[config.mk]
export PLATFORM = asap7
export DESIGN_NAME = ball_split_dispatcher
export DESIGN_NICKNAME = d
export VERILOG_FILES = /design/src/rtl/ball_split_dispatcher.sv
export SDC_FILE = /design/constraint.sdc
export NUM_CORES = 1
export LEC_CHECK = 0
export ABC_AREA = 1
export BUFFER_PORTS_ARGS = -buffer_cell BUFx2_ASAP7_75t_R
export CAP_MARGIN = 5
export CORE_MARGIN = 1.2
export CORE_UTILIZATION = 59
export CORNER = BC
export DETAILED_ROUTE_END_ITERATION = 7
export PLACE_DENSITY = 0.86
export SLEW_MARGIN = 15
export SYNTH_ARGS = -nofsm -noshare
export SYNTH_HDL_FRONTEND = slang
export SYNTH_SLANG_ARGS = --single-unit
[constraint.sdc]
# times in ps, capacitances in fF
create_clock -name clk -period 450 [get_ports clk]
set_input_delay 90 -clock clk [delete_from_list [all_inputs] [get_ports clk]]
set_output_delay 90 -clock clk [all_outputs]
set_load 0.5 [all_outputs]
[src/rtl/ball_split_dispatcher.sv]
// ball_split_dispatcher
// Turns a collision hit into a retire strobe for the hit ball followed by
// two child-ball load commands. Each child goes into the lowest free slot.
// A child that finds no free slot is counted in dropCount, which saturates.

module ball_split_dispatcher #(
    parameter int NUM_SLOTS     = 8,
    parameter int X_OFFSET      = 16,
    parameter int X_MAX         = 639,
    parameter int SPLIT_X_SPEED = 64,
    parameter int SPLIT_Y_SPEED = -256
) (
    input  logic                         clk,
    input  logic                         reset,
    input  logic                         hit,
    input  logic [$clog2(NUM_SLOTS)-1:0] hitSlot,
    input  logic [10:0]                  hitX,
    input  logic [10:0]                  hitY,
    input  logic [1:0]                   hitSize,
    input  logic [NUM_SLOTS-1:0]         slotActive,
    output logic                         hitReady,
    output logic [NUM_SLOTS-1:0]         killSlot,
    output logic [NUM_SLOTS-1:0]         loadSlot,
    output logic [10:0]                  ballInitialX,
    output logic [10:0]                  ballInitialY,
    output shortint                      ballInitialXSpeed,
    output shortint                      ballInitialYSpeed,
    output logic [1:0]                   ballInitialSize,
    output logic [7:0]                   dropCount
);

    localparam int SW = $clog2(NUM_SLOTS);
    localparam shortint LEFT_XSPEED  = shortint'(-SPLIT_X_SPEED);
    localparam shortint RIGHT_XSPEED = shortint'(SPLIT_X_SPEED);
    localparam shortint CHILD_YSPEED = shortint'(SPLIT_Y_SPEED);

    typedef enum logic [1:0] {
        IDLE,
        KILL,
        LEFT,
        RIGHT
    } state_t;

    state_t state;

    logic [SW-1:0]        capSlot;
    logic [10:0]          capX;
    logic [10:0]          capY;
    logic [1:0]           capSize;
    logic [SW-1:0]        leftSlot;
    logic                 leftValid;

    logic [NUM_SLOTS-1:0] freeMask;
    logic [NUM_SLOTS-1:0] rightMask;
    logic                 leftFound;
    logic [SW-1:0]        leftIdx;
    logic                 rightFound;
    logic [SW-1:0]        rightIdx;
    logic [11:0]          xWide;
    logic [11:0]          rightSum;
    logic [10:0]          leftX;
    logic [10:0]          rightX;

    assign hitReady = (state == IDLE);

    // Free slots: the hit ball's slot counts as free even before slotActive drops it.
    always_comb begin
        freeMask          = ~slotActive;
        freeMask[capSlot] = 1'b1;
        rightMask         = freeMask;
        if (leftValid) begin
            rightMask[leftSlot] = 1'b0;
        end
    end

    // Lowest-index free slot for each child; scanning downward leaves the lowest hit last.
    always_comb begin
        leftFound  = 1'b0;
        leftIdx    = '0;
        rightFound = 1'b0;
        rightIdx   = '0;
        for (int i = NUM_SLOTS - 1; i >= 0; i--) begin
            if (freeMask[i]) begin
                leftFound = 1'b1;
                leftIdx   = SW'(i);
            end
            if (rightMask[i]) begin
                rightFound = 1'b1;
                rightIdx   = SW'(i);
            end
        end
    end

    // Child X positions, using 12-bit sums so the clamps see underflow and overflow.
    always_comb begin
        xWide    = {1'b0, capX};
        rightSum = xWide + 12'(X_OFFSET);
        leftX    = (xWide < 12'(X_OFFSET)) ? 11'd0 : 11'(xWide - 12'(X_OFFSET));
        rightX   = (rightSum > 12'(X_MAX)) ? 11'(X_MAX) : rightSum[10:0];
    end

    // Split sequencer: capture the hit, retire it, then load the left and right children.
    always_ff @(posedge clk) begin
        if (reset) begin
            state             <= IDLE;
            capSlot           <= '0;
            capX              <= '0;
            capY              <= '0;
            capSize           <= '0;
            leftSlot          <= '0;
            leftValid         <= 1'b0;
            killSlot          <= '0;
            loadSlot          <= '0;
            ballInitialX      <= '0;
            ballInitialY      <= '0;
            ballInitialXSpeed <= '0;
            ballInitialYSpeed <= '0;
            ballInitialSize   <= '0;
            dropCount         <= '0;
        end else begin
            case (state)
                IDLE: begin
                    killSlot <= '0;
                    loadSlot <= '0;
                    if (hit) begin
                        capSlot  <= hitSlot;
                        capX     <= hitX;
                        capY     <= hitY;
                        capSize  <= hitSize;
                        killSlot <= NUM_SLOTS'(1) << hitSlot;
                        state    <= KILL;
                    end
                end
                KILL: begin
                    killSlot <= '0;
                    if (capSize == 2'd0) begin
                        state <= IDLE;
                    end else begin
                        if (leftFound) begin
                            loadSlot          <= NUM_SLOTS'(1) << leftIdx;
                            leftSlot          <= leftIdx;
                            leftValid         <= 1'b1;
                            ballInitialX      <= leftX;
                            ballInitialY      <= capY;
                            ballInitialXSpeed <= LEFT_XSPEED;
                            ballInitialYSpeed <= CHILD_YSPEED;
                            ballInitialSize   <= capSize - 2'd1;
                        end else begin
                            loadSlot  <= '0;
                            leftValid <= 1'b0;
                            if (dropCount != 8'hFF) begin
                                dropCount <= dropCount + 8'd1;
                            end
                        end
                        state <= LEFT;
                    end
                end
                LEFT: begin
                    if (rightFound) begin
                        loadSlot          <= NUM_SLOTS'(1) << rightIdx;
                        ballInitialX      <= rightX;
                        ballInitialY      <= capY;
                        ballInitialXSpeed <= RIGHT_XSPEED;
                        ballInitialYSpeed <= CHILD_YSPEED;
                        ballInitialSize   <= capSize - 2'd1;
                    end else begin
                        loadSlot <= '0;
                        if (dropCount != 8'hFF) begin
                            dropCount <= dropCount + 8'd1;
                        end
                    end
                    state <= RIGHT;
                end
                RIGHT: begin
                    loadSlot  <= '0;
                    leftValid <= 1'b0;
                    state     <= IDLE;
                end
                default: begin
                    state <= IDLE;
                end
            endcase
        end
    end

endmodule
==> impl_metrics.ini, run 1 <==
[outcome]
status = finished, final reports clean

[clock_network]
numCtsBuffers = 9
cts.sinks = 83
cts_hold_buffers = 0
post-cts-setup-buffers = 0
clk_pin_slew_ps = 20
cts_buffer_depth = 2
cts_resized = 0
clock_latency_ps = 47
htree_num_levels = 3
root_buffer = BUFx4
cts_tree = built

[placed_design]
dp_hpwl_um = 995
dpl.cell_count = 744
place_congestion = 0.570
portBuffers = 104
placed_area_sq_um = 78.3

[synth]
syn_area_sq_um = 72.2
synth_cells = 600
synth_seq_cells = 83
async_flop_share_pct = 0
syn_avg_cell_area_sq_um = 0.120
yosysSeqAreaShare_pct = 33.5
ys_warn_count = 1
synth_ff_type = DFFHQNx1
yosysUniqueCellTypes = 37

[worst_setup_path]
cp.required_ps = 489
reg2reg_to = ballInitialX[0]
worstSetupPathType = reg -> reg
r2r_cells = 11
critPathLaunchType = flip-flop
cp.arrival_ps = 347
crit_path_end_kind = flip-flop
reg2reg_from = capSlot[2]
ff2ff_setup_slack_ps = 142
cp_max_fo = 44

[power]
power_density_mw_per_mm2 = 8850
power_uw = 712
pwr-share-clk_pct = 27.3
internal-power_uw = 490
power_frac_comb_pct = 27.4
p_seq_share_pct = 45.3
irDropWorstVdd_mv = 4.04
p_leak_nw = 50.0
power_switching_uw = 222
swShare_pct = 31.1

[sta]
rsz0062_at_grt = no
setup_viol = 0
slew_headroom_pct = 52.4
tightest_slew_ps = 152
final-hold-violation-count = 0
clock.fmax_mhz = 3240
fin_crit_ps = 308
setup_tns_ps = 0
finalCritPeriodShare_pct = 68.5
clock_skew_ps = 3.09
report.final.slew_viol_count = 0

[drt]
drc = 0
wirelength_um = 1220
dr.pass1.iters = 4
antenna_left = 0
vias_per_cell = 6.24
dr_total_vias = 4744
first_iter_violations = 60
drt-wirelength-per-cell_um = 1.61

[finish]
multi_input_area_sq_um = 38.9
postLayoutCoreUtil_pct = 67.6
area_growth_pct = 11.4
final_cells = 760
register_area_sq_um = 24.2
fill_cells = 603
final_area_sq_um = 80.5
drive_gt1_share_pct = 37.5
nets = 713
antenna_cells = 0

[hold_path]
hp-start = loadSlot[2]
whs_path_depth = 2
min_to = loadSlot[2]
hold_class = reg -> reg

[die]
pin_count = 119
num_rows = 40
core_sq_um = 119
die-width_um = 13.5
die-area_sq_um = 181
start_util_pct = 60.7
die_h_um = 13.5

[global_route]
grt_pass1_wl_um = 2040
grt_pass1_vias = 4621
grt_max_degree = 48
overflow = 0
grt_usage_pct = 8.40

[flow_run]
cap_violations = 0
==> cell usage after synthesis, types with 14 or more instances <==
| master | number | area share, % |
|---|---|---|
| DFFHQNx1 | 83 | 34 |
| OAI21x1 | 43 | 6.9 |
| NAND2x1 | 34 | 4.1 |
| AND2x2 | 53 | 6.4 |
| BUFx2 | 46 | 4.6 |
| NOR2x2 | 20 | 4.0 |
| INVx1 | 92 | 5.6 |
| NOR2x1 | 48 | 5.8 |
| AO21x1 | 32 | 3.9 |
| AOI21x1 | 36 | 5.8 |
| OA21x2 | 14 | 2.0 |
==> power by group through the flow <==
stage / registers [mW] / logic (mW) / clock network [mW]
4_1_cts: 0.323 / 0.197 / 0.197
2_1_floorplan: 0.331 / 0.173 / 0
5_1_grt: 0.323 / 0.205 / 0.204
3_3_place_gp: 0.333 / 0.193 / 0
6_report: 0.322 / 0.195 / 0.194
3_5_place_dp: 0.333 / 0.196 / 0
==> worst max-delay path: stages, from the launching register on <==
cell	delay [ps]
DFFHQNx1	56
INVx3	11
NAND2x1	11
OAI21x1	18
OAI21x1	17
NAND2x1	18
OAI21x1	17
NAND2x2	22
INVx4	18
NAND2x2	68
OAI21x1	22
NOR2x2	9
==> cell usage in the layout, fill, tap and decap left out, types with 12 or more instances in the layout <==
cell and instances:
AND2x2 53, AND3x1 12, AO21x1 32, AOI21x1 36, BUFx2 104, DFFHQNx1 83
INVx1 91, NAND2x1 34, NAND3x1 12, NOR2x1 48, NOR2x2 20, OA21x2 14
OAI21x1 43, TIELOx1 14
==> final cells by class <==
cell class | count | share of cell area (%)
clock buffers | 13 | 2.01
clock inverters | 3 | 0.634
inverters | 98 | 5.53
multi-input cells | 363 | 48.4
flip-flops and latches | 83 | 30.1
well taps | 80 | 2.90
tie cells | 14 | 0.761
repair buffers | 106 | 9.71
==> metal layers <==
metal / share of wire [%] / vias up / wire length, um / GRT usage, %
M1: - / 1994 / - / -
M5: 5.7 / 2 / 70 / 3.65
M3: 47 / 225 / 577 / 16.7
M4: 10 / 70 / 127 / 3.11
M2: 37 / 2453 / 447 / 17.7
M7: 0 / - / 0 / 0
M6: 0 / 0 / 0 / 0
==> through the flow <==
stage | hold WS, ps | worst slack (ps)
6_report | 45.5 | 142
5_1_grt | 47.5 | 126
4_1_cts | 45.9 | 144
3_5_place_dp | 45.6 | 122
3_3_place_gp | 45.6 | 126
2_1_floorplan | 44.1 | 204
==> flip-flops by register name (all words and copies together) (netlist names), 8 cells and up <==
signal	count
loadSlot	8
killSlot	8
capY	11
ballInitialY	11
capX	11
ballInitialX	11
dropCount	8
==> how the worst max path moves through the flow <==
stage	end	cells past startpoint	slack [ps]	from
global route	ballInitialX[6]	11	126	capSlot[2]
floorplan	ballInitialSize[0]	10	204	slotActive[5]
CTS	ballInitialX[0]	11	144	capSlot[2]
finish	ballInitialX[0]	11	142	capSlot[2]
global placement	ballInitialY[9]	10	126	slotActive[5]
detailed placement	ballInitialX[6]	10	122	slotActive[5]
==> logic make-up (layout without fill, tap and decap cells) <==
logic type | after synthesis | in the layout | share of synthesized area [%]
other | 1 | 14 | 0.0605
AND/OR/NAND/NOR | 205 | 205 | 29.0
buffers and inverters | 153 | 220 | 12.6
flip-flops | 83 | 83 | 33.5
AO/OA/AOI/OAI | 148 | 148 | 22.6
XOR/XNOR | 10 | 10 | 2.22
Power figures use the tool's default switching activity.
==> run 2, diff against run 1 <==
--- a/config.mk
+++ b/config.mk
@@ -9,10 +9,10 @@
 export BUFFER_PORTS_ARGS = -buffer_cell BUFx2_ASAP7_75t_R
 export CAP_MARGIN = 5
 export CORE_MARGIN = 1.2
-export CORE_UTILIZATION = 59
+export CORE_UTILIZATION = 51
 export CORNER = BC
 export DETAILED_ROUTE_END_ITERATION = 7
-export PLACE_DENSITY = 0.86
+export PLACE_DENSITY = 0.79
 export SLEW_MARGIN = 15
 export SYNTH_ARGS = -nofsm -noshare
 export SYNTH_HDL_FRONTEND = slang
==> constraint.sdc (replaced) <==
# times in ps, capacitances in fF
create_clock -name clk -period 280 [get_ports clk]
set_input_delay 56 -clock clk [delete_from_list [all_inputs] [get_ports clk]]
set_output_delay 56 -clock clk [all_outputs]
set_load 0.5 [all_outputs]
==> run 2 against run 1 <==
  * Non-clock buffer count increased by 9
  * Clock power up 78%
  * Combinational power grew 63%
  * Fmax up 15%
  * Setup slack worse by 130 ps
  * Critical path type unchanged
  * Largest power group unchanged
==> impl_metrics.ini, run 2 (same netlist as run 1, synthesis figures left out) <==
[clock_network]
clk_pin_slew_ps = 21
post-cts-setup-buffers = 0
htree_num_levels = 3
clock_latency_ps = 49
cts_tree = built
cts_resized = 0
root_buffer = BUFx4
cts_hold_buffers = 0
cts_buffer_depth = 2
cts.sinks = 83
numCtsBuffers = 9

[finish]
register_area_sq_um = 24.2
layout_commonest_cell = BUFx2
final_cell_mix = BUFx2 (104), INVx1 (91), DFFHQNx1 (82)
antenna_cells = 0
nets = 722
fill_cells = 737
final_area_sq_um = 82.0
multi_input_area_sq_um = 38.9
area_growth_pct = 13.5
drive_gt1_share_pct = 38.5

[global_route]
grt_usage_pct = 7.71
use_m2_pct = 16.7
grt_max_degree = 55
overflow = 0
grt_pass1_wl_um = 2110
grt_pass1_vias = 4619
grt_use_m3_pct = 15.2
top_usage_layer = M2
grt_util_m4_pct = 2.17

[power]
power_density_mw_per_mm2 = 14400
irDropWorstVdd_mv = 5.76
p_leak_nw = 51.1

[flow_run]
cap_violations = 0

[placed_design]
portBuffers = 104
placed_area_sq_um = 79.4
dp_hpwl_um = 1040
place_congestion = 0.538

[die]
num_rows = 43
die-area_sq_um = 205
start_util_pct = 52.6
core_sq_um = 137
die_h_um = 14.3
die-width_um = 14.3
pin_count = 119

[outcome]
status = finished, final reports clean

[sta]
setup_viol = 0
report.final.slew_viol_count = 0
clock_skew_ps = 3.76
finalCritPeriodShare_pct = 95.5
fin_crit_ps = 267
slew_headroom_pct = 68.1
clock.fmax_mhz = 3740
final-hold-violation-count = 0
tightest_slew_ps = 102
rsz0062_at_grt = no
setup_tns_ps = 0

[worst_setup_path]
critPathLaunchType = flip-flop
cp.required_ps = 320
crit_path_end_kind = flip-flop
path_buf_inv = 3
cp_common_cell = OAI21x1
slowest_delay_ps = 56
cp.arrival_ps = 307
cp_max_fo = 21
cp_slowest_cell = DFFHQNx2
cp_top_family = simple AND/OR/NAND/NOR gates
path_cells = INVx3 > NAND2x1 > OAI21x1 > OAI21x1 > NAND2x1 > OAI21x1 > NAND2x2 > INVx4 > NAND2x2 > BUFx3 > OAI21x1 > NOR2x2
worstSetupPathType = reg -> reg

[drt]
antenna_left = 0
dr_total_vias = 4783
m4_length_um = 101
drt-m2-wl_um = 501
m3_length_um = 598
drt-wirelength-per-cell_um = 1.64
wirelength_um = 1270
dr.pass1.iters = 4
drc = 0
vias_per_cell = 6.17
first_iter_violations = 85

[hold_path]
hold_class = in -> reg
[run 2: cell count changes in the layout (fill, tap and decap cells not counted), sizes merged]
cell,previous run,this run
CKINVDC,1,2
BUF,119,127
[run 2: final cells by class]
class                      instances  share of cell area, %
tie                               14                  0.747
clock inverter                     4                   1.03
clock buffer                      12                   2.08
sequential                        83                   29.5
inverter                          98                   5.43
timing repair buffer             115                   10.6
tap                               86                   3.06
multi-input combinational        363                   47.5
[run 2: worst reg2reg max path: stages, from the launching register on]
cell and delay, ps:
DFFHQNx2 56, INVx3 10, NAND2x1 11, OAI21x1 19, OAI21x1 17, NAND2x1 18, OAI21x1 18, NAND2x2 23
INVx4 13, NAND2x2 16, BUFx3 32, OAI21x1 20, NOR2x2 8
[run 2: path summary, 6_finish.rpt]
| kind | end | slack [ps] | cells past startpoint | from |
|---|---|---|---|---|
| max | ballInitialX[3] | 13 | 12 | capSlot[2] |
| min | state[0] | 30 | 2 | hit |
| max reg2reg | ballInitialX[3] | 13 | 12 | capSlot[2] |
| min reg2reg | loadSlot[3] | 46 | 2 | loadSlot[3] |
[run 2: where the power goes]
| group | switching (mW) | total (mW) | internal (mW) |
|---|---|---|---|
| Sequential | 0.0229 | 0.518 | 0.495 |
| Clock | 0.177 | 0.346 | 0.170 |
| Combinational | 0.173 | 0.317 | 0.144 |
| Total | 0.373 | 1.18 | 0.808 |
[run 2: through the flow]
step	worst slack, ps	util, %	cells	hold WS [ps]	power [mW]
after floorplan	42.7	-	613	44.1	0.810
after global placement	18.2	57.8	759	45.5	0.851
after detailed placement	12.7	57.8	759	45.2	0.855
after CTS	14.1	59.7	775	28.0	1.19
after global routing	1.49	59.7	775	27.5	1.21
final	12.7	59.7	775	30.5	1.18
[run 2: per-layer routing]
metal,vias up,share of wire [%]
M7,-,0
M2,2464,39
M4,72,7.9
M6,0,0
M3,235,47
M1,2012,-
M5,0,5.5
==> run 3, diff against run 2 <==
--- a/config.mk
+++ b/config.mk
@@ -8,7 +8,6 @@
 export ABC_AREA = 1
 export BUFFER_PORTS_ARGS = -buffer_cell BUFx2_ASAP7_75t_R
 export CAP_MARGIN = 5
-export CORE_MARGIN = 1.2
 export CORE_UTILIZATION = 51
 export CORNER = BC
 export DETAILED_ROUTE_END_ITERATION = 7
==> constraint.sdc (replaced) <==
# times in ps, capacitances in fF
create_clock -name clk -period 280 [get_ports clk]
set_input_delay 42 -clock clk [delete_from_list [all_inputs] [get_ports clk]]
set_output_delay 42 -clock clk [all_outputs]
set_load 0.5 [all_outputs]
==> run 3 against run 2 <==
  * Via count rose by 0.75%
  * Core utilization did not move
  * Fmax rose by 0.19%
  * Clock power rose by 2%
  * Critical path depth did not move
  * Die area fell by 5.5%
  * Clock skew rose by 0.29 ps
  * Non-clock buffer count rose by 2
  * Hold slack got worse by 14 ps
  * Global-route usage rose by 0.39 points
  * Critical path type unchanged
  * Critical endpoint is now ballInitialY[4]
==> impl_metrics.ini, run 3 (same netlist as run 1, synthesis figures left out) <==
[finish]
area_growth_pct = 13.5
drive_gt1_share_pct = 38.8
multi_input_area_sq_um = 38.9
final_cell_mix = BUFx2 (104), INVx1 (91), DFFHQNx1 (81)
register_area_sq_um = 24.2
fill_cells = 770
layout_commonest_cell = BUFx2
nets = 724
final_area_sq_um = 82.0
antenna_cells = 0

[power]
internal-power_uw = 830
power_frac_comb_pct = 26.9
power_density_mw_per_mm2 = 14500
power_switching_uw = 362
irDropWorstVdd_mv = 5.66
swShare_pct = 30.4
p_seq_share_pct = 43.5
pwr-share-clk_pct = 29.7
p_leak_nw = 51.4

[global_route]
overflow = 0
grt_pass1_vias = 4679
grt_pass1_wl_um = 2050
grt_max_degree = 40
grt_usage_pct = 8.10

[sta]
clock_skew_ps = 4.05
tightest_slew_ps = 113
setup_viol = 0
setup_tns_ps = 0
final-hold-violation-count = 0
fin_crit_ps = 267
slew_headroom_pct = 64.8
clock.fmax_mhz = 3750
finalCritPeriodShare_pct = 95.3
report.final.slew_viol_count = 0
holdWs_ps = 16.1

[die]
die-area_sq_um = 193
start_util_pct = 52.6
die_h_um = 13.9
core_sq_um = 137
die-width_um = 13.9
pin_count = 119
num_rows = 43

[worst_setup_path]
cp_slowest_cell = DFFHQNx2
cp_max_fo = 33
cp_common_cell = OAI21x1
crit_end = ballInitialY[4]
path_cells = INVx3 > NAND2x1 > OAI21x1 > OAI21x1 > NAND2x1 > OAI21x1 > NAND2x2 > INVx4 > NAND2x2 > BUFx6f > OAI21x1 > NOR2x2
reg2reg_from = capSlot[2]
cp_top_family = simple AND/OR/NAND/NOR gates
reg2reg_to = ballInitialY[4]
r2r_cells = 12
cp.required_ps = 320
cp.depth = 12
slowest_delay_ps = 54
crit_path_end_kind = flip-flop
cp.arrival_ps = 307
critPathLaunchType = flip-flop
cp-startpoint = capSlot[2]
worstSetupPathType = reg -> reg
ff2ff_setup_slack_ps = 13
path_buf_inv = 3

[drt]
wirelength_um = 1240
first_iter_violations = 79
dr_total_vias = 4819
dr.pass1.iters = 3
antenna_left = 0
vias_per_cell = 6.20
drt-wirelength-per-cell_um = 1.60
drc = 0

[clock_network]
cts_tree = built
htree_num_levels = 3
cts.sinks = 83
cts_buffer_depth = 2
root_buffer = BUFx4
clk_pin_slew_ps = 19
cts_hold_buffers = 0
clock_latency_ps = 49
numCtsBuffers = 9

[placed_design]
place_congestion = 0.560
dp_hpwl_um = 993
placed_area_sq_um = 79.3
portBuffers = 104

[flow_run]
cap_violations = 0

[outcome]
status = finished, final reports clean

[hold_path]
hold_class = in -> reg
==> run 3: power by group through the flow <==
stage | clock (mW) | combinational [mW] | sequential (mW)
finish | 0.354 | 0.320 | 0.518
floorplan | 0 | 0.278 | 0.531
global route | 0.371 | 0.337 | 0.520
global placement | 0 | 0.315 | 0.535
detailed placement | 0 | 0.319 | 0.536
CTS | 0.359 | 0.320 | 0.519
==> run 3: worst min path at each step <==
stage	from	end	slack [ps]	depth (start not counted)
4_1_cts	hit	state[0]	14	2
3_3_place_gp	loadSlot[3]	loadSlot[3]	46	2
6_report	hit	state[0]	16	2
3_5_place_dp	loadSlot[6]	loadSlot[6]	46	2
2_1_floorplan	loadSlot[1]	loadSlot[1]	44	2
5_1_grt	hit	state[0]	14	2
==> run 3: area by class of cell <==
class | count | area share, %
well taps | 86 | 3.06
tie cells | 14 | 0.747
repair buffers | 117 | 10.8
multi-input cells | 363 | 47.5
flip-flops and latches | 83 | 29.6
clock inverters | 2 | 0.551
inverters | 98 | 5.43
clock buffers | 14 | 2.40
==> run 3: repair_timing <==
item                       in CTS  in global routing
setup endpoints to repair       0                 15
setup buffers                   0                  3
resized for setup               0                  2
==> run 3: per-stage QoR <==
step           power (mW)  utilization [%]  setup slack [ps]  cells
4_1_cts              1.20             59.5              11.0    774
6_report             1.19             59.7              13.2    777
3_5_place_dp        0.855             57.7              10.8    758
5_1_grt              1.23             59.7            -0.103    777
2_1_floorplan       0.810                -              42.7    613
3_3_place_gp        0.851             57.7              15.8    758
==> run 3: worst reg2reg max path, delay by kind of cell, from the launching register on <==
family	cells	stage delay, ps
AO/OA/AOI/OAI	4	77
buffers and inverters	3	55
AND/OR/NAND/NOR	5	73
flip-flops	1	54
==> run 3: layer usage <==
metal / routed length (um) / GRT usage (%) / vias up
M1: - / - / 2016
M2: 478 / 17.4 / 2507
M3: 583 / 15.6 / 220
M4: 113 / 3.04 / 76
M5: 65 / 3.75 / 0
M6: 0 / 0 / 0
M7: 0 / 0 / -
